## src/rtl/score_event_sequencer.sv

```systemverilog
// -----------------------------------------------------------------------------
// score_event_sequencer
//
// Turns the level-type collision signals from the collision detector into
// exactly one scoring event per contiguous overlap episode. It queues the
// events and hands them to the score bitmap/counter block as single-cycle
// pulses. Gold and diamond pulses never coincide, and every pulse is followed
// by a fixed idle gap, so the downstream adders never see two increments in
// the same cycle or in adjacent cycles.
//
// Optional feature (compile-time macro SCORE_EVT_STREAK_EN):
//   When the macro is defined, a 3-bit streak counter counts diamond events
//   accepted into the queue. An accepted gold event or game_active low clears
//   it. On every 8th consecutive diamond the counter wraps from 7 to 0 and
//   that diamond enqueues 3 increments instead of 1. Each of those increments
//   is subject to saturation.
//   When the macro is undefined, no streak logic exists and every diamond
//   enqueues exactly one event.
//
// Parameters:
//   DEPTH      - saturation value of each pending-event counter
//   GAP_CYCLES - idle cycles forced after every emitted pulse (legal range 1..15)
//
// Ports:
//   clk               in  system clock
//   resetN            in  synchronous active-low reset
//   startOfFrame      in  one-cycle pulse at the start of each video frame
//   game_active       in  gameplay running; low ignores collisions, flushes queue
//   collision_gold    in  level: digger overlaps a gold bag this cycle
//   collision_dimond  in  level: digger overlaps a diamond this cycle
//   player_eat_gold   out one-cycle pulse, add a gold score
//   player_eat_dimond out one-cycle pulse, add a diamond score
//   queue_overflow    out sticky, an event was dropped at saturation
//   busy              out events pending or emission/gap in progress
// -----------------------------------------------------------------------------
module score_event_sequencer #(
  parameter int DEPTH      = 7,
  parameter int GAP_CYCLES = 2
) (
  input  logic clk,
  input  logic resetN,
  input  logic startOfFrame,
  input  logic game_active,
  input  logic collision_gold,
  input  logic collision_dimond,
  output logic player_eat_gold,
  output logic player_eat_dimond,
  output logic queue_overflow,
  output logic busy
);

  localparam int CNT_W = $clog2(DEPTH + 1);
  // Two extra bits hold a full counter plus up to three increments at once.
  localparam int SUM_W = CNT_W + 2;

  localparam logic [1:0] ST_IDLE = 2'd0;
  localparam logic [1:0] ST_EMIT = 2'd1;
  localparam logic [1:0] ST_GAP  = 2'd2;

  localparam logic [3:0] GAP_LOAD = 4'(GAP_CYCLES);

  // Adds inc, removes dec (only if there is something to remove) and clamps
  // the result at DEPTH. The MSB of the result flags that increments were
  // dropped. An increment and a decrement in the same cycle cancel, so a
  // counter sitting at DEPTH is not treated as an overflow in that case.
  function automatic logic [CNT_W:0] sat_update(
    input logic [CNT_W-1:0] cnt,
    input logic [1:0]       inc,
    input logic             dec
  );
    logic [SUM_W-1:0] sum;
    sum = SUM_W'(cnt) + SUM_W'(inc);
    if (dec && (cnt != '0)) begin
      sum = sum - SUM_W'(1);
    end
    if (sum > SUM_W'(DEPTH)) begin
      return {1'b1, CNT_W'(DEPTH)};
    end
    return {1'b0, sum[CNT_W-1:0]};
  endfunction

  // ---------------------------------------------------------------------------
  // State
  // ---------------------------------------------------------------------------
  logic             gold_hit_cur_q,   gold_hit_cur_d;
  logic             dimond_hit_cur_q, dimond_hit_cur_d;
  logic             gold_hit_prev_q,  gold_hit_prev_d;
  logic             dimond_hit_prev_q, dimond_hit_prev_d;
  logic [CNT_W-1:0] gold_pending_q,   gold_pending_d;
  logic [CNT_W-1:0] dimond_pending_q, dimond_pending_d;
  logic [1:0]       state_q,          state_d;
  logic             sel_dimond_q,     sel_dimond_d;
  logic             last_dimond_q,    last_dimond_d;
  logic [3:0]       gap_q,            gap_d;
  logic             queue_overflow_q, queue_overflow_d;
`ifdef SCORE_EVT_STREAK_EN
  logic [2:0]       streak_q,         streak_d;
`endif

  // Intermediate combinational terms
  logic             new_gold;
  logic             new_dimond;
  logic [1:0]       dimond_inc;
  logic             gold_dec;
  logic             dimond_dec;
  logic             gold_ovf;
  logic             dimond_ovf;
  logic [CNT_W-1:0] gold_upd;
  logic [CNT_W-1:0] dimond_upd;

  // ---------------------------------------------------------------------------
  // Frame capture and evaluation
  // ---------------------------------------------------------------------------
  always_comb begin
    gold_hit_cur_d    = gold_hit_cur_q;
    dimond_hit_cur_d  = dimond_hit_cur_q;
    gold_hit_prev_d   = gold_hit_prev_q;
    dimond_hit_prev_d = dimond_hit_prev_q;
    new_gold          = 1'b0;
    new_dimond        = 1'b0;

    if (!game_active) begin
      gold_hit_cur_d    = 1'b0;
      dimond_hit_cur_d  = 1'b0;
      gold_hit_prev_d   = 1'b0;
      dimond_hit_prev_d = 1'b0;
    end else if (startOfFrame) begin
      // Rising edge of the per-frame hit flag marks a new overlap episode.
      new_gold          = gold_hit_cur_q & ~gold_hit_prev_q;
      new_dimond        = dimond_hit_cur_q & ~dimond_hit_prev_q;
      gold_hit_prev_d   = gold_hit_cur_q;
      dimond_hit_prev_d = dimond_hit_cur_q;
      // A collision on the startOfFrame cycle belongs to the new frame.
      gold_hit_cur_d    = collision_gold;
      dimond_hit_cur_d  = collision_dimond;
    end else begin
      gold_hit_cur_d    = gold_hit_cur_q | collision_gold;
      dimond_hit_cur_d  = dimond_hit_cur_q | collision_dimond;
    end
  end

  // ---------------------------------------------------------------------------
  // Diamond enqueue amount
  // ---------------------------------------------------------------------------
`ifdef SCORE_EVT_STREAK_EN
  always_comb begin
    streak_d   = streak_q;
    dimond_inc = {1'b0, new_dimond};
    if (!game_active) begin
      streak_d = 3'd0;
    end else if (new_gold) begin
      // A gold event breaks the streak. A diamond in the same frame starts
      // a new streak of length one.
      streak_d = {2'b00, new_dimond};
    end else if (new_dimond) begin
      if (streak_q == 3'd7) begin
        streak_d   = 3'd0;
        dimond_inc = 2'd3;
      end else begin
        streak_d = streak_q + 3'd1;
      end
    end
  end
`else
  always_comb begin
    dimond_inc = {1'b0, new_dimond};
  end
`endif

  // ---------------------------------------------------------------------------
  // Emission FSM: IDLE -> EMIT (1 cycle) -> GAP (GAP_CYCLES cycles) -> IDLE
  // ---------------------------------------------------------------------------
  always_comb begin
    state_d       = state_q;
    sel_dimond_d  = sel_dimond_q;
    last_dimond_d = last_dimond_q;
    gap_d         = gap_q;
    gold_dec      = 1'b0;
    dimond_dec    = 1'b0;

    case (state_q)
      ST_IDLE: begin
        // Pending events are about to be flushed while game_active is low,
        // so no new emission may start then.
        if (game_active && ((gold_pending_q != '0) || (dimond_pending_q != '0))) begin
          if ((gold_pending_q != '0) && (dimond_pending_q != '0)) begin
            sel_dimond_d = ~last_dimond_q;
          end else begin
            sel_dimond_d = (dimond_pending_q != '0);
          end
          state_d = ST_EMIT;
        end
      end
      ST_EMIT: begin
        gold_dec      = ~sel_dimond_q;
        dimond_dec    = sel_dimond_q;
        last_dimond_d = sel_dimond_q;
        gap_d         = GAP_LOAD;
        state_d       = ST_GAP;
      end
      ST_GAP: begin
        if (gap_q <= 4'd1) begin
          gap_d   = 4'd0;
          state_d = ST_IDLE;
        end else begin
          gap_d = gap_q - 4'd1;
        end
      end
      default: begin
        state_d = ST_IDLE;
      end
    endcase
  end

  // ---------------------------------------------------------------------------
  // Pending counters and overflow flag
  // ---------------------------------------------------------------------------
  always_comb begin
    {gold_ovf, gold_upd}     = sat_update(gold_pending_q, {1'b0, new_gold}, gold_dec);
    {dimond_ovf, dimond_upd} = sat_update(dimond_pending_q, dimond_inc, dimond_dec);

    gold_pending_d   = gold_upd;
    dimond_pending_d = dimond_upd;
    queue_overflow_d = queue_overflow_q;

    if (!game_active) begin
      gold_pending_d   = '0;
      dimond_pending_d = '0;
    end else begin
      queue_overflow_d = queue_overflow_q | gold_ovf | dimond_ovf;
    end
  end

  // ---------------------------------------------------------------------------
  // Registers
  // ---------------------------------------------------------------------------
  always_ff @(posedge clk) begin
    if (!resetN) begin
      gold_hit_cur_q    <= 1'b0;
      dimond_hit_cur_q  <= 1'b0;
      gold_hit_prev_q   <= 1'b0;
      dimond_hit_prev_q <= 1'b0;
      gold_pending_q    <= '0;
      dimond_pending_q  <= '0;
      state_q           <= ST_IDLE;
      sel_dimond_q      <= 1'b0;
      last_dimond_q     <= 1'b0;   // gold counts as last sent, so diamond wins first
      gap_q             <= 4'd0;
      queue_overflow_q  <= 1'b0;
    end else begin
      gold_hit_cur_q    <= gold_hit_cur_d;
      dimond_hit_cur_q  <= dimond_hit_cur_d;
      gold_hit_prev_q   <= gold_hit_prev_d;
      dimond_hit_prev_q <= dimond_hit_prev_d;
      gold_pending_q    <= gold_pending_d;
      dimond_pending_q  <= dimond_pending_d;
      state_q           <= state_d;
      sel_dimond_q      <= sel_dimond_d;
      last_dimond_q     <= last_dimond_d;
      gap_q             <= gap_d;
      queue_overflow_q  <= queue_overflow_d;
    end
  end

`ifdef SCORE_EVT_STREAK_EN
  always_ff @(posedge clk) begin
    if (!resetN) begin
      streak_q <= 3'd0;
    end else begin
      streak_q <= streak_d;
    end
  end
`endif

  // ---------------------------------------------------------------------------
  // Outputs: decoded from registered state only, so they are one clean cycle
  // wide and can never be high together.
  // ---------------------------------------------------------------------------
  assign player_eat_gold   = (state_q == ST_EMIT) & ~sel_dimond_q;
  assign player_eat_dimond = (state_q == ST_EMIT) &  sel_dimond_q;
  assign queue_overflow    = queue_overflow_q;
  assign busy              = (state_q != ST_IDLE) | (gold_pending_q != '0) |
                             (dimond_pending_q != '0);

endmodule

```

## config.mk

```make
export PLATFORM = asap7
export DESIGN_NAME = score_event_sequencer
export DESIGN_NICKNAME = d
export VERILOG_FILES = /design/src/rtl/score_event_sequencer.sv
export SDC_FILE = /design/constraint.sdc
export NUM_CORES = 1
export LEC_CHECK = 0
export BUFFER_PORTS_ARGS = -buffer_cell BUFx4_ASAP7_75t_R
export CAP_MARGIN = 20
export CORE_ASPECT_RATIO = 1.25
export CORE_UTILIZATION = 25
export CORNER = WC
export DETAILED_ROUTE_END_ITERATION = 8
export PLACE_DENSITY = 0.51
export RECOVER_POWER = 50
export SETUP_SLACK_MARGIN = 50.0
export SLEW_MARGIN = 30
export SYNTH_ARGS = -nofsm -noshare
export SYNTH_HDL_FRONTEND = slang
export SYNTH_SLANG_ARGS = --single-unit
```

## constraint.sdc

```tcl
# times in ps, capacitances in fF
create_clock -name clk -period 770 [get_ports clk]
set_input_delay 38.5 -clock clk [delete_from_list [all_inputs] [get_ports clk]]
set_output_delay 38.5 -clock clk [all_outputs]
set_load 2 [all_outputs]
```

==> impl_metrics.json <==
{
  "postSynthNetCount": 143,
  "std_cell_rows": 32,
  "syn-cell-area_um2": 15.9,
  "clk_latency_ps": 67,
  "internal_power_mw": 0.0285,
  "cts-root-to-sink-buffers": 2,
  "clock-sinks": 19,
  "synthesis.area_per_instance_um2": 0.116,
  "unrepaired_setup_endpoints_after_global_routing": "false",
  "synthesized_flop_and_latch_total": 19,
  "vias_per_cell": 5.31,
  "gpl_wtd_cong": 0.477,
  "yosysSeqAreaShare": 0.348,
  "post_dp_cell_area_um2": 17.9,
  "post_route_cells_drive_above_1_share": 0.298,
  "max-slew-margin-rel": 0.612,
  "ctsRootBufferMaster": "BUFx2_ASAP7_75t_R",
  "hold_viol_final": 0,
  "arrival_ps": 378,
  "die_area_um2": 99.8,
  "netlist-cell-type-count": 24,
  "drc_violation_count_after_routing": 0,
  "start_util": 0.260,
  "maxCapViolations": 0,
  "run_status": "complete, no violations",
  "pwr_density_cell_mw_per_mm2": 2050,
  "core_area_um2": 61.1,
  "vias": 1089,
  "timing.reg2reg.setup_slack_ps": 377,
  "finalMaxSlewViolations": 0,
  "dp.final_hpwl_um": 205,
  "critical_path_data_required_time_ps": 732,
  "cts-buffers-inserted": 3,
  "post_route_setup_tns_ps": 0,
  "grt_pass1_wl_um": 444,
  "startpoint_type": "flop",
  "worst-setup-path-type": "flop to output port",
  "drtAntennaViolNets": 0,
  "hp-class": "input port to flop",
  "finalCritPeriodShare": 0.541,
  "postLayoutCellArea_um2": 18.2,
  "detailedRoute.firstIterationViolations": 16,
  "diodes": 0,
  "tritoncts": "done",
  "critPathMaxFanout": 8,
  "vdd.ir_drop.worst_uv": 345,
  "global_route.usage.total": 0.0331,
  "switching_share": 0.230,
  "worst_setup_path_end_kind": "output port",
  "postSynthCellCount": 137,
  "postCtsSetupBuffers": 0,
  "global_route.overflow_total": 0,
  "flow.area_growth_from_synthesis_pct": 14.4,
  "yosysWarningCount": 1,
  "routed_wirelength_um": 261,
  "clkTransAtPathRegs_ps": 51,
  "primary_ff_master_synth": "DFFHQNx1_ASAP7_75t_R",
  "finalSetupViolCount": 0,
  "layout.filler_cells": 296,
  "switch_pwr_mw": 0.00859,
  "cts_htree_levels": 1,
  "share_comb_of_total_power": 0.077,
  "cellLeakagePower_nw": 254,
  "netlist.top_cell.by_area": "DFFHQNx1_ASAP7_75t_R",
  "grt_pass1_vias": 1064,
  "detail_route.first_pass.iterations": 2,
  "share_seq_of_total_power": 0.628,
  "tightestPinTransition_ps": 124,
  "post_cts_resized": 0,
  "post_drt_wl_per_cell_um": 1.27,
  "async_s_r_ff_share_synth": 0,
  "clock-skew-final_ps": 5.69,
  "cts.hold.buffers_added": 0,
  "io_buffer_count": 9,
  "fin_crit_ps": 416,
  "final_nets": 148,
  "die-width_um": 9.14,
  "top_level_ports": 10,
  "timing.fmax_mhz": 2400,
  "most_numerous_cell_types_in_the_synthesized_netlist": "DFFHQNx1_ASAP7_75t_R (19), INVx1_ASAP7_75t_R (19), OR3x1_ASAP7_75t_R (12)",
  "post-synth-top-area-fraction": 0.348,
  "ys_top_cells_by_area": "DFFHQNx1_ASAP7_75t_R (35%), OA21x2_ASAP7_75t_R (7.1%), OR3x1_ASAP7_75t_R (6.6%)",
  "vertical_extent_of_the_die_um": 10.9,
  "power_frac_clock": 0.296,
  "grt_max_degree": 12
}
==> layout by cell type, fill, tap and decap left out, drive strengths merged <==
cell,Yosys,layout
DFFHQN,19,19
OR5,1,1
INV,22,22
AND2,3,3
AND5,1,1
OR4,2,2
NAND2,9,9
OA211,8,8
AND3,10,10
NOR2,10,10
BUF,9,13
AOI21,4,4
OR2,1,1
XNOR2,2,2
OA21,11,11
AO21,5,5
AND4,6,6
OR3,14,14
==> logic make-up (layout without fill, tap and decap cells) <==
kind of cell	after synthesis	after routing	synth area share
AO/OA/AOI/OAI	28	28	0.186
flip-flops	19	19	0.348
XOR/XNOR	2	2	0.0201
AND/OR/NAND/NOR	57	57	0.326
buffers and inverters	31	35	0.120
==> worst max-delay path: stages (launching register included) <==
cell and delay [ps]:
DFFHQNx1_ASAP7_75t_R 136, INVx5_ASAP7_75t_R 27, OR3x1_ASAP7_75t_R 83, INVx6_ASAP7_75t_R 23
BUFx4_ASAP7_75t_R 41
==> path summary, 6_finish.rpt <==
| kind | start | end | cells past startpoint |
|---|---|---|---|
| setup reg to reg | state_q[1] | gold_pending_q[1] | 6 |
| hold / removal | collision_dimond | dimond_hit_cur_q | 2 |
| hold reg to reg | gap_q[3] | gap_q[3] | 2 |
| setup / recovery | state_q[1] | player_eat_gold | 4 |
==> power by group through the flow <==
stage          logic, mW  registers (mW)  clock network (mW)
2_1_floorplan    0.00225          0.0244                   0
3_3_place_gp     0.00286          0.0244                   0
3_5_place_dp     0.00290          0.0245                   0
4_1_cts          0.00291          0.0234              0.0112
5_1_grt          0.00306          0.0235              0.0120
6_report         0.00287          0.0234              0.0110
==> metrics by stage <==
step	utilization	worst slack, ps	std cells	hold WS (ps)	total power, mW
finish	0.298	354	205	11.7	0.0373
global route	0.298	339	205	6.27	0.0386
CTS	0.298	353	205	10.3	0.0376
detailed placement	0.293	388	201	93.4	0.0274
global placement	0.293	392	201	93.1	0.0273
floorplan	-	423	137	55.7	0.0266
==> layer usage <==
metal,global-route usage,wire length [µm],vias to the layer above,part of all wire
M6,0,0,0,0
M2,0.0701,111,583,0.43
M4,0.0128,14,5,0.054
M3,0.0688,132,32,0.51
M1,-,-,469,-
M7,0,0,-,0
M5,0.00877,2,0,0.0077
==> layout make-up <==
type                    instances  area (µm²)  share of cell area
multi-input cells              87        8.46               0.464
clock buffers                   4       0.292              0.0160
inverters                      22        1.14              0.0625
repair buffers                  9       0.919              0.0504
well taps                      64        1.87               0.102
flip-flops and latches         19        5.54               0.304
==> flip-flops by register name, summed over array words and instances, names as in the netlist <==
signal,cells
dimond_hit_cur_q,1
dimond_hit_prev_q,1
dimond_pending_q,3
gap_q,4
gold_hit_cur_q,1
gold_hit_prev_q,1
gold_pending_q,3
last_dimond_q,1
queue_overflow,1
sel_dimond_q,1
state_q,2
No activity file was read; power rests on OpenSTA's default activity.
